File: src/rtl/alu_seq.sv
`default_nettype none

`ifndef WIDTH_WORD
`define WIDTH_WORD 8
`endif

// ============================================================================
// Module      : alu_seq
// Description : Registered ALU with a start/busy/done handshake. Ops 000-110
//               complete in one cycle. MUL (111) is an unsigned shift-add
//               multiplier that consumes one multiplier bit per cycle.
// Revision    : 1.0 - initial release
// ============================================================================
module alu_seq #(
  parameter int WIDTH = `WIDTH_WORD,
  parameter int SHW   = $clog2(WIDTH)
) (
  input  logic             clk,
  input  logic             rst,
  input  logic             start,
  input  logic [2:0]       op,
  input  logic [WIDTH-1:0] a,
  input  logic [WIDTH-1:0] b,
  output logic [WIDTH-1:0] y,
  output logic             carry,
  output logic             zero,
  output logic             busy,
  output logic             done
);

  localparam logic [2:0] c_OP_ADD = 3'b000;
  localparam logic [2:0] c_OP_SUB = 3'b001;
  localparam logic [2:0] c_OP_AND = 3'b010;
  localparam logic [2:0] c_OP_OR  = 3'b011;
  localparam logic [2:0] c_OP_NOT = 3'b100;
  localparam logic [2:0] c_OP_MV  = 3'b101;
  localparam logic [2:0] c_OP_SHL = 3'b110;
  localparam logic [2:0] c_OP_MUL = 3'b111;

  // The bit counter runs 0..WIDTH-1; the iteration seen with this value is the last.
  localparam logic [SHW-1:0] c_CNT_LAST = SHW'(WIDTH - 1);

  typedef enum logic [0:0] {
    S_IDLE = 1'b0,
    S_MUL  = 1'b1
  } state_t;

  state_t                 r_state;
  state_t                 w_state_nxt;

  logic [WIDTH-1:0]       r_y;
  logic                   r_carry;
  logic                   r_zero;
  logic                   r_done;
  logic [2*WIDTH-1:0]     r_acc;
  logic [2*WIDTH-1:0]     r_mcand;
  logic [WIDTH-1:0]       r_mplier;
  logic [SHW-1:0]         r_cnt;

  logic                   w_accept;
  logic                   w_mul_last;
  logic [SHW-1:0]         w_sh;
  logic [WIDTH:0]         w_ext;
  logic [WIDTH-1:0]       w_sop_y;
  logic                   w_sop_c;
  logic [2*WIDTH-1:0]     w_acc_nxt;

  // A request is taken only while no multiply is running; busy requests are dropped.
  assign w_accept   = start && (r_state == S_IDLE);
  assign w_mul_last = (r_state == S_MUL) && (r_cnt == c_CNT_LAST);
  assign w_sh       = b[SHW-1:0];

  // Single-cycle datapath: result and flag for ops 000-110.
  always_comb begin
    w_ext   = '0;
    w_sop_c = 1'b0;
    case (op)
      c_OP_ADD: w_ext = {1'b0, a} + {1'b0, b};
      c_OP_SUB: w_ext = {1'b0, a} - {1'b0, b};
      c_OP_AND: w_ext = {1'b0, a & b};
      c_OP_OR:  w_ext = {1'b0, a | b};
      c_OP_NOT: w_ext = {1'b0, ~a};
      c_OP_MV:  w_ext = {1'b0, a};
      // Shifting the zero-extended operand leaves a[WIDTH-sh] in the top bit.
      c_OP_SHL: w_ext = {1'b0, a} << w_sh;
      default:  w_ext = '0;
    endcase
    w_sop_y = w_ext[WIDTH-1:0];
    // Logic ops report "result non-zero" in carry; arithmetic ops report bit WIDTH.
    if (op == c_OP_AND || op == c_OP_OR || op == c_OP_NOT || op == c_OP_MV) begin
      w_sop_c = |w_sop_y;
    end else begin
      w_sop_c = w_ext[WIDTH];
    end
  end

  // One shift-add step: add the shifted multiplicand when the current multiplier bit is set.
  assign w_acc_nxt = r_acc + (r_mplier[0] ? r_mcand : '0);

  // Control FSM state register.
  always_ff @(posedge clk or posedge rst) begin
    if (rst) begin
      r_state <= S_IDLE;
    end else begin
      r_state <= w_state_nxt;
    end
  end

  // Control FSM next-state logic.
  always_comb begin
    w_state_nxt = r_state;
    case (r_state)
      S_IDLE:  if (w_accept && op == c_OP_MUL) w_state_nxt = S_MUL;
      S_MUL:   if (w_mul_last)                 w_state_nxt = S_IDLE;
      default: w_state_nxt = S_IDLE;
    endcase
  end

  // Result registers and multiplier datapath; reset discards any in-flight multiply.
  always_ff @(posedge clk or posedge rst) begin
    if (rst) begin
      r_y      <= '0;
      r_carry  <= 1'b0;
      r_zero   <= 1'b0;
      r_done   <= 1'b0;
      r_acc    <= '0;
      r_mcand  <= '0;
      r_mplier <= '0;
      r_cnt    <= '0;
    end else begin
      r_done <= 1'b0;
      if (w_accept) begin
        if (op == c_OP_MUL) begin
          r_acc    <= '0;
          r_mcand  <= {{WIDTH{1'b0}}, a};
          r_mplier <= b;
          r_cnt    <= '0;
        end else begin
          r_y     <= w_sop_y;
          r_carry <= w_sop_c;
          r_zero  <= ~|w_sop_y;
          r_done  <= 1'b1;
        end
      end else if (r_state == S_MUL) begin
        r_acc    <= w_acc_nxt;
        r_mcand  <= r_mcand << 1;
        r_mplier <= r_mplier >> 1;
        r_cnt    <= r_cnt + SHW'(1);
        if (w_mul_last) begin
          r_y     <= w_acc_nxt[WIDTH-1:0];
          r_carry <= |w_acc_nxt[2*WIDTH-1:WIDTH];
          r_zero  <= ~|w_acc_nxt[WIDTH-1:0];
          r_done  <= 1'b1;
        end
      end
    end
  end

  assign y     = r_y;
  assign carry = r_carry;
  assign zero  = r_zero;
  assign done  = r_done;
  assign busy  = (r_state == S_MUL);

endmodule

`default_nettype wire

File: config.mk
export PLATFORM = asap7
export DESIGN_NAME = alu_seq
export DESIGN_NICKNAME = d
export VERILOG_FILES = /design/src/rtl/alu_seq.sv
export SDC_FILE = /design/constraint.sdc
export NUM_CORES = 1
export LEC_CHECK = 0
export BUFFER_PORTS_ARGS = -buffer_cell BUFx2_ASAP7_75t_R
export CORE_UTILIZATION = 25
export CORNER = TC
export CTS_CLUSTER_SIZE = 24
export DETAILED_ROUTE_END_ITERATION = 7
export REMOVE_ABC_BUFFERS = 1
export SLEW_MARGIN = 40
export SYNTH_ARGS = -nofsm -noshare
export SYNTH_HDL_FRONTEND = slang
export SYNTH_SLANG_ARGS = --single-unit
File: constraint.sdc
# times in ps, capacitances in fF
create_clock -name clk -period 760 [get_ports clk]
set_clock_uncertainty 20 [all_clocks]
set_input_delay 76 -clock clk [delete_from_list [all_inputs] [get_ports clk]]
set_output_delay 76 -clock clk [all_outputs]
set_load 5 [all_outputs]
==> flow_metrics.py, run 1 <==
metrics = {
    "pwr": {
        "p_sw_w": 0.000335,
        "ir_drop_mv": 1.93,
        "internal-power_w": 0.000398,
        "p_seq_share_pct": 27.1,
        "pwr-share-clk_pct": 6.6,
        "pwr-share-comb_pct": 66.3,
        "p_leak_nw": 57.4,
        "power_density_mw_per_mm2": 8530,
        "sw_frac_of_total_pct": 45.7,
    },
    "timing": {
        "finalHoldViolCount": 0,
        "max_freq_mhz": 1560,
        "worstMarginPinSlew_ps": 137,
        "rsz0062_at_grt": "no",
        "period_share_pct": 84.1,
        "slew_violations": 0,
        "timing.slew.headroom_pct": 57.2,
        "fin_crit_ps": 639,
        "setup_viol": 0,
        "whs_ps": 18.9,
        "setup_total_negative_slack_ps": 0,
    },
    "min_path": {
        "hp-class": "input pin to asynchronous set/reset pin",
    },
    "route": {
        "avgRoutedWirePerCell_um": 2.22,
        "routed_via_density": 7.44,
        "drt_pass1_iterations": 4,
        "wirelength_um": 1800,
        "m2_length_um": 728,
        "antenna_left": 0,
        "via_count": 6037,
        "drc": 0,
        "dr.first_iter.drc_count": 131,
        "wl_m4_um": 127,
        "m3WireLength_um": 923,
    },
    "synthesis": {
        "synth_seq_area_share_pct": 26.4,
        "yosysTopAreaCell": "DFFASRHQNx1",
        "yosysTopAreaCellShare_pct": 26.4,
        "synth_cells": 627,
        "synth_area_leaders": "DFFASRHQNx1 26%, XNOR2x2 6.5%, AO21x1 6.1%",
        "synth.avg_cell_area_um2": 0.126,
        "ys_seq_elements": 55,
        "synth_warnings": 1,
        "yosysUniqueCellTypes": 44,
        "syn_area_um2": 79.1,
    },
    "setup_path": {
        "worstPathRequired_ps": 799,
        "critPathKind": "register to register",
        "arrival_ps": 678,
        "cp-end-kind": "register",
        "crit_fanout": 33,
        "cp-start-kind": "register",
        "reg2reg_depth": 15,
    },
    "run": {
        "drv_cap": 0,
    },
    "cts": {
        "cts_made_buffers": 5,
        "path_clk_slew_ps": 32,
        "cts_sinks": 55,
        "clock_path_buffers": 2,
        "cts_root_buf": "BUFx4",
        "postCtsSetupBuffers": 0,
        "cts_max_level": 2,
        "tritoncts": "built",
        "ctsResizeCount": 0,
        "clkLatencyLatePin_ps": 62,
    },
    "grt": {
        "grt_use_total_pct": 5.59,
        "use_m3_pct": 11.8,
        "grtUsagem2_pct": 13.4,
        "overflow": 0,
        "grtUsagem4_pct": 0.783,
        "grt_max_degree": 56,
        "grt_pass1_vias": 5455,
        "top_usage_layer": "M2",
        "grt_pass1_wl_um": 2840,
    },
    "floorplanning": {
        "coreArea_um2": 311,
        "num_rows": 65,
        "die_w_um": 19.8,
        "initial_core_util_pct": 25.5,
        "die_h_um": 19.8,
        "die_area_um2": 392,
        "ios": 34,
    },
    "final_layout": {
        "multiInputGateArea_um2": 51.5,
        "fin_util_pct": 27.7,
        "synthToLayoutAreaGrowth_pct": 8.68,
        "antennaDiodeCount": 0,
        "fin_nets": 706,
        "fin_cells": 811,
        "layout_common_cells": "61 x INVx1, 55 x AO21x1, 55 x DFFASRHQNx1, 55 x TIEHIx1",
        "regArea_um2": 20.8,
        "final_common_cell": "INVx1",
        "fin_area_um2": 86.0,
        "drive_gt1_share_pct": 33.5,
        "fillers": 1408,
    },
    "place": {
        "gp_congestion": 0.547,
        "numPortBuffers": 33,
        "postPlaceCellArea_um2": 84.1,
        "place_hpwl_um": 1350,
        "dp_cells": 798,
    },
    "outcome": {
        "status": "finished clean",
    },
}
-- synth_stat cells, drive strengths merged --
cell type / n
AO32: 9
NOR3: 4
NAND3: 3
AND4: 6
OA22: 7
BUF: 51
XNOR2: 34
OAI21: 23
FA: 4
AO31: 2
OA33: 3
OR3: 41
AOI221: 1
AND5: 2
OAI22: 6
OR4: 8
AND2: 27
DFFASRHQN: 55
XOR2: 8
AO211: 2
AO221: 3
TIEHI: 1
INV: 62
AO22: 3
AO21: 56
AOI22: 5
OA21: 19
AOI21: 27
OR2: 20
NAND2: 28
OA211: 41
AND3: 23
NOR2: 20
OA31: 3
AOI211: 6
MAJ: 9
OR5: 4
OA222: 1
-- through the flow --
stage	setup WS, ps	total power, W
floorplan	48.1	0.000611
global placement	116	0.000681
detailed placement	110	0.000683
CTS	119	0.000730
global route	93.2	0.000764
finish	121	0.000733
-- worst paths after layout --
check	from	endpoint	slack (ps)
worst max-delay path	r_mplier[0]$_DFFE_PP0P_	carry$_DFFE_PP0P_	121
worst min-delay path	rst	r_mcand[14]$_DFFE_PP0P_	19
worst max register to register	r_mplier[0]$_DFFE_PP0P_	carry$_DFFE_PP0P_	121
worst min register to register	r_mplier[5]$_DFFE_PP0P_	r_mplier[5]$_DFFE_PP0P_	37
max in group asynchronous	rst	r_cnt[2]$_DFFE_PP0P_	614
min in group clk	b[7]	r_mplier[7]$_DFFE_PP0P_	20
-- flip-flops by register name (all words and copies together) (netlist names) --
signal    count
busy          1
y             8
r_acc        16
r_mcand      16
zero          1
done          1
carry         1
r_mplier      8
r_cnt         3
-- power by group through the flow --
stage	Combinational [W]	Sequential, W	Clock [W]
6_report	0.000486	0.000199	0.0000481
2_1_floorplan	0.000402	0.000210	0
3_3_place_gp	0.000479	0.000201	0
3_5_place_dp	0.000481	0.000202	0
5_1_grt	0.000510	0.000203	0.0000514
4_1_cts	0.000482	0.000199	0.0000495
-- kinds of logic after synthesis --
logic type	Yosys count	share of synthesized area, %
compound gates	217	32.1
xor+xnor	42	8.55
fa+ha+maj	13	2.52
buf+inv	113	8.51
flops	55	26.4
other cells	1	0.0553
simple gates	186	21.9
-- repair_timing --
| item | in CTS | in global routing |
|---|---|---|
| endpoints found under the setup margin | 0 | 0 |
| hold buffers | 0 | 1 |
| endpoints found under the hold margin | 0 | 2 |
-- cell type report --
class	count	share of cell area [%]
tie cells	55	2.80
repair buffers	43	4.48
flip-flops and latches	55	24.2
well taps	130	4.41
inverters	62	3.17
clock buffers	7	0.916
clock inverters	1	0.102
multi-input cells	458	59.9
-- worst max-delay path, stage by stage, from the launching register on --
cell and delay [ps]:
DFFASRHQNx1 73, BUFx3 58, OR2x2 42, INVx1 14
FAx1 44, OR4x1 30, AND3x1 28, OAI21x1 21
AND4x1 28, OR3x1 36, OA31x2 26, AO221x1 36
OA211x2 39, OR5x1 49, OR5x1 48, OA211x2 39
-- per-layer routing --
metal | up-vias | share of wire [%]
M3 | 297 | 51
M5 | 0 | 1.3
M6 | 0 | 0
M1 | 2260 | -
M4 | 29 | 7.0
M2 | 3451 | 40
M7 | - | 0
No activity file was read; power rests on OpenSTA's default activity.
==> run 2, diff against run 1 <==
clock period = 650 ps   (was 760 ps; I/O delays follow)
==> run 2 against run 1 <==
Total power rose by 16%; critical path type unchanged; register-to-register slack got worse by 94 ps; design area rose by 0.49%; fmax rose by 2.5%; core utilization rose by 0.14 points; global-route usage fell by 0.061 points; cell count rose by 0.86%; largest cell class unchanged; count of clock-buffer cells in the layout fell by 1; hold slack got worse by 18 ps; largest power group unchanged; critical path depth rose by 1.
==> flow_metrics.py, run 2 (same netlist as run 1, synthesis figures left out) <==
metrics = {
    "timing": {
        "fin_crit_ps": 624,
        "finalHoldViolCount": 0,
        "period_share_pct": 96.0,
        "max_freq_mhz": 1600,
        "slew_violations": 0,
        "worstMarginPinSlew_ps": 123,
        "whs_ps": 1.34,
        "setup_viol": 0,
        "timing.slew.headroom_pct": 61.5,
        "rsz0062_at_grt": "no",
    },
    "cts": {
        "ctsResizeCount": 0,
        "holdBufCountCts": 0,
        "postCtsSetupBuffers": 0,
        "tritoncts": "built",
        "clkLatencyLatePin_ps": 62,
        "path_clk_slew_ps": 32,
        "cts_max_level": 2,
        "cts_sinks": 55,
        "cts_made_buffers": 5,
        "cts_root_buf": "BUFx4",
        "clock_path_buffers": 2,
    },
    "route": {
        "via_count": 6130,
        "wirelength_um": 1780,
        "avgRoutedWirePerCell_um": 2.17,
        "drt_pass1_iterations": 4,
        "dr.first_iter.drc_count": 165,
        "routed_via_density": 7.49,
        "drc": 0,
        "antenna_left": 0,
    },
    "final_layout": {
        "fillers": 1467,
        "layout_common_cells": "61 x INVx1, 55 x AO21x1, 55 x DFFASRHQNx1, 55 x TIEHIx1",
        "fin_cells": 818,
        "top_regs": "r_acc (16), r_mcand (16)",
        "multiInputGateArea_um2": 51.5,
        "drive_gt1_share_pct": 34.2,
        "regArea_um2": 20.8,
        "fin_nets": 713,
        "final_common_cell": "INVx1",
        "fin_area_um2": 86.4,
        "fin_util_pct": 27.8,
        "antennaDiodeCount": 0,
        "synthToLayoutAreaGrowth_pct": 9.22,
    },
    "setup_path": {
        "r2r-end": "carry$_DFFE_PP0P_",
        "worstPathRequired_ps": 688,
        "reg2reg_depth": 16,
        "crit_fanout": 6,
        "critPathKind": "register to register",
        "cpMaxStageDelayCell": "DFFASRHQNx1",
        "cp-start-kind": "register",
        "crit_chain": "OR3x1 > INVx1 > FAx1 > INVx1 > FAx1 > OR4x1 > AND3x1 > OAI21x1 > AND4x1 > OR3x1 > OA31x2 > AO221x1 > OA211x2 > OR5x1 > OR5x1 > OA211x2",
        "arrival_ps": 661,
        "cp-end-kind": "register",
        "reg2reg_slack_ps": 26,
        "r2r_start": "r_mplier[0]$_DFFE_PP0P_",
        "slowest_delay_ps": 83,
    },
    "pwr": {
        "power_density_mw_per_mm2": 9870,
        "p_leak_nw": 57.9,
        "p_total_w": 0.000853,
        "ir_drop_mv": 2.61,
    },
    "outcome": {
        "status": "finished clean",
    },
    "floorplanning": {
        "ios": 34,
        "coreArea_um2": 311,
        "initial_core_util_pct": 25.5,
        "die_h_um": 19.8,
        "die_w_um": 19.8,
        "die_area_um2": 392,
        "num_rows": 65,
    },
    "grt": {
        "grt_use_total_pct": 5.53,
        "grt_pass1_vias": 5472,
        "overflow": 0,
        "grt_pass1_wl_um": 2810,
        "grt_max_degree": 56,
    },
    "place": {
        "postPlaceCellArea_um2": 84.7,
        "place_hpwl_um": 1330,
        "gp_congestion": 0.547,
        "dp_cells": 805,
        "numPortBuffers": 33,
    },
    "run": {
        "drv_cap": 0,
    },
    "min_path": {
        "hp-class": "input pin to asynchronous set/reset pin",
    },
}
==> run 2: changes by cell type in the layout (fill, tap and decap cells not counted), sizes merged <==
cell,previous run,this run
INV,63,64
BUF,50,56
==> run 2: worst max path at each step <==
stage                            start           endpoint  slack (ps)
2_1_floorplan  r_mplier[0]$_DFFE_PP0P_  carry$_DFFE_PP0P_         -62
3_3_place_gp   r_mplier[0]$_DFFE_PP0P_  carry$_DFFE_PP0P_          43
3_5_place_dp   r_mplier[0]$_DFFE_PP0P_  carry$_DFFE_PP0P_          36
4_1_cts        r_mplier[0]$_DFFE_PP0P_  carry$_DFFE_PP0P_          30
5_1_grt        r_mplier[0]$_DFFE_PP0P_  carry$_DFFE_PP0P_           9
6_report       r_mplier[0]$_DFFE_PP0P_  carry$_DFFE_PP0P_          26
==> run 2: area by class of cell <==
cell class                      count  area share (%)
Clock inverter                      2           0.169
Tie cell                           55            2.78
Timing Repair Buffer               50            5.10
Inverter                           62            3.17
Tap cell                          130            4.39
Clock buffer                        6           0.675
Sequential cell                    55            24.1
Multi-Input combinational cell    458            59.6
==> run 2: power breakdown <==
part	switching, W	leakage [nW]	internal (W)
registers	0.0000671	9.44	0.000167
clock network	0.0000337	0.819	0.0000169
logic	0.000291	47.6	0.000277
==> run 2: layer usage <==
layer / track usage (%) / vias up / wire (µm)
M7: 0 / - / 0
M1: - / 2274 / -
M2: 12.9 / 3502 / 697
M6: 0.0488 / 0 / 0
M4: 0.623 / 33 / 108
M5: 1.11 / 2 / 34
M3: 11.9 / 319 / 933
==> run 2: worst max-delay path: cells and delay by family (launching register included) <==
kind | cells | cell delay [ps]
AND/OR/NAND/NOR | 7 | 244
adder cells (fa/ha/maj) | 2 | 77
flip-flops | 1 | 83
buffers and inverters | 2 | 33
AO/OA/AOI/OAI | 5 | 161
==> run 2: through the flow <==
stage	setup TNS (ps)	setup WS, ps
after detailed placement	0	35.7
after CTS	0	29.8
after global placement	0	42.8
after floorplan	-68.5	-61.9
final	0	26.3
after global routing	0	8.87
==> run 3, diff against run 2 <==
CTS_CLUSTER_DIAMETER = 40   (was default)
GPL_TIMING_DRIVEN = 0   (was default)
==> run 3 against run 2 <==
Sequential power hardly changed; fmax is 1.3% lower; global-route usage is 0.11 points lower; critical endpoint unchanged; cell count is 0.37% higher; non-clock buffer count is 3 higher; largest cell class unchanged; die area stayed put; largest power group unchanged.
==> flow_metrics.py, run 3 (same netlist as run 1, synthesis figures left out) <==
metrics = {
    "timing": {
        "max_freq_mhz": 1580,
        "period_share_pct": 97.2,
        "finalHoldViolCount": 0,
        "worstMarginPinSlew_ps": 128,
        "fin_crit_ps": 632,
        "slew_violations": 0,
        "timing.slew.headroom_pct": 60.1,
        "finalWorstSetupSlack_ps": 18.0,
        "rsz0062_at_grt": "no",
        "setup_viol": 0,
    },
    "final_layout": {
        "multiInputGateArea_um2": 51.5,
        "drive_gt1_share_pct": 35.0,
        "fin_area_um2": 87.3,
        "layout_common_cells": "60 x INVx1, 55 x AO21x1, 55 x DFFASRHQNx1, 55 x TIEHIx1",
        "top_regs": "r_acc (16), r_mcand (16)",
        "antennaDiodeCount": 0,
        "fillers": 1427,
        "synthToLayoutAreaGrowth_pct": 10.3,
        "fin_util_pct": 28.1,
        "final_common_cell": "INVx1",
        "fin_nets": 716,
        "regArea_um2": 20.8,
    },
    "grt": {
        "grt_pass1_vias": 5243,
        "grt_pass1_wl_um": 2780,
        "overflow": 0,
        "grt_use_total_pct": 5.42,
        "grt_max_degree": 29,
    },
    "floorplanning": {
        "die_area_um2": 392,
        "die_w_um": 19.8,
        "ios": 34,
        "initial_core_util_pct": 25.5,
        "die_h_um": 19.8,
        "coreArea_um2": 311,
        "num_rows": 65,
    },
    "setup_path": {
        "crit_fanout": 11,
        "r2r_start": "r_mplier[0]$_DFFE_PP0P_",
        "r2r-end": "carry$_DFFE_PP0P_",
        "reg2reg_slack_ps": 18,
        "arrival_ps": 667,
        "cp-end-kind": "register",
        "cp-start-kind": "register",
        "reg2reg_depth": 17,
        "worstPathRequired_ps": 685,
        "critPathKind": "register to register",
    },
    "pwr": {
        "ir_drop_mv": 2.53,
        "p_leak_nw": 59.5,
        "p_total_w": 0.000875,
        "power_density_mw_per_mm2": 10000,
    },
    "route": {
        "routed_via_density": 7.32,
        "antenna_left": 0,
        "dr.first_iter.drc_count": 175,
        "avgRoutedWirePerCell_um": 2.13,
        "drt_pass1_iterations": 4,
        "drc": 0,
        "via_count": 6006,
        "wirelength_um": 1750,
    },
    "place": {
        "gp_congestion": 0.523,
        "numPortBuffers": 33,
        "postPlaceCellArea_um2": 85.6,
        "place_hpwl_um": 1340,
        "pre_cts_ws_ps": -29.0,
    },
    "cts": {
        "clkLatencyLatePin_ps": 61,
        "tritoncts": "built",
        "path_clk_slew_ps": 33,
        "cts_root_buf": "BUFx4",
        "cts_max_level": 2,
        "cts_sinks": 55,
        "clock_path_buffers": 2,
        "cts_made_buffers": 5,
    },
    "outcome": {
        "status": "finished clean",
    },
    "run": {
        "drv_cap": 0,
    },
    "min_path": {
        "hp-class": "input pin to asynchronous set/reset pin",
    },
}
## run 3: cell types whose count changed in the layout (fill, tap and decap cells not counted), sizes merged
| cell | before | now |
|---|---|---|
| INV | 64 | 63 |
| BUF | 56 | 60 |
## run 3: area by class of cell
class	count	area share [%]
repair buffers	53	5.81
well taps	130	4.34
tie cells	55	2.76
clock buffers	7	0.902
flip-flops and latches	55	23.9
clock inverters	1	0.100
inverters	62	3.16
multi-input cells	458	59.0
## run 3: power by group
| group | switching, W | internal [W] |
|---|---|---|
| clock network | 0.0000326 | 0.0000228 |
| logic | 0.000294 | 0.000293 |
| registers | 0.0000658 | 0.000167 |
| total | 0.000392 | 0.000483 |
## run 3: metrics by stage
step	cells	TNS, ps	hold slack [ps]
after floorplan	630	-68.5	35.1
after global placement	793	-438	38.0
after detailed placement	805	-29.0	37.9
after CTS	818	0	7.40
after global routing	821	0	6.29
final	821	0	6.23
## run 3: repair_timing
item                                   CTS  global route
endpoints found under the hold margin   14             0
hold buffers                             1             0
gates resized for setup                  1             3
setup endpoints to repair                1             1
pin swaps                                4             6
cloned                                   0             0
setup buffers                            4             2
## run 3: worst max path at each step
stage / from / slack (ps) / end
2_1_floorplan: r_mplier[0]$_DFFE_PP0P_ / -62 / carry$_DFFE_PP0P_
3_3_place_gp: r_mplier[0]$_DFFE_PP0P_ / -128 / carry$_DFFE_PP0P_
3_5_place_dp: r_mplier[0]$_DFFE_PP0P_ / -29 / carry$_DFFE_PP0P_
4_1_cts: r_mplier[0]$_DFFE_PP0P_ / 5 / carry$_DFFE_PP0P_
5_1_grt: r_mplier[0]$_DFFE_PP0P_ / 1 / carry$_DFFE_PP0P_
6_report: r_mplier[0]$_DFFE_PP0P_ / 18 / carry$_DFFE_PP0P_
## run 3: worst max-delay path, cell delays in order (launching register included)
cell	delay [ps]
DFFASRHQNx1	76
BUFx6f	29
OR3x1	18
INVx1	13
FAx1	29
INVx1	19
FAx1	46
OR4x1	31
AND3x1	27
OAI21x1	19
AND4x2	26
OR3x1	34
OA31x2	26
AO221x1	36
OA211x2	40
OR5x1	49
OR5x1	46
OA211x2	38
## run 3: routing by layer
layer | wire [µm] | global-route usage [%] | up-vias | part of all wire (%)
M1 | - | - | 2280 | -
M3 | 910 | 11.7 | 227 | 52
M5 | 22 | 0.787 | 0 | 1.3
M6 | 0 | 0 | 0 | 0
M2 | 726 | 13.0 | 3475 | 41
M7 | 0 | 0 | - | 0
M4 | 91 | 0.552 | 24 | 5.2
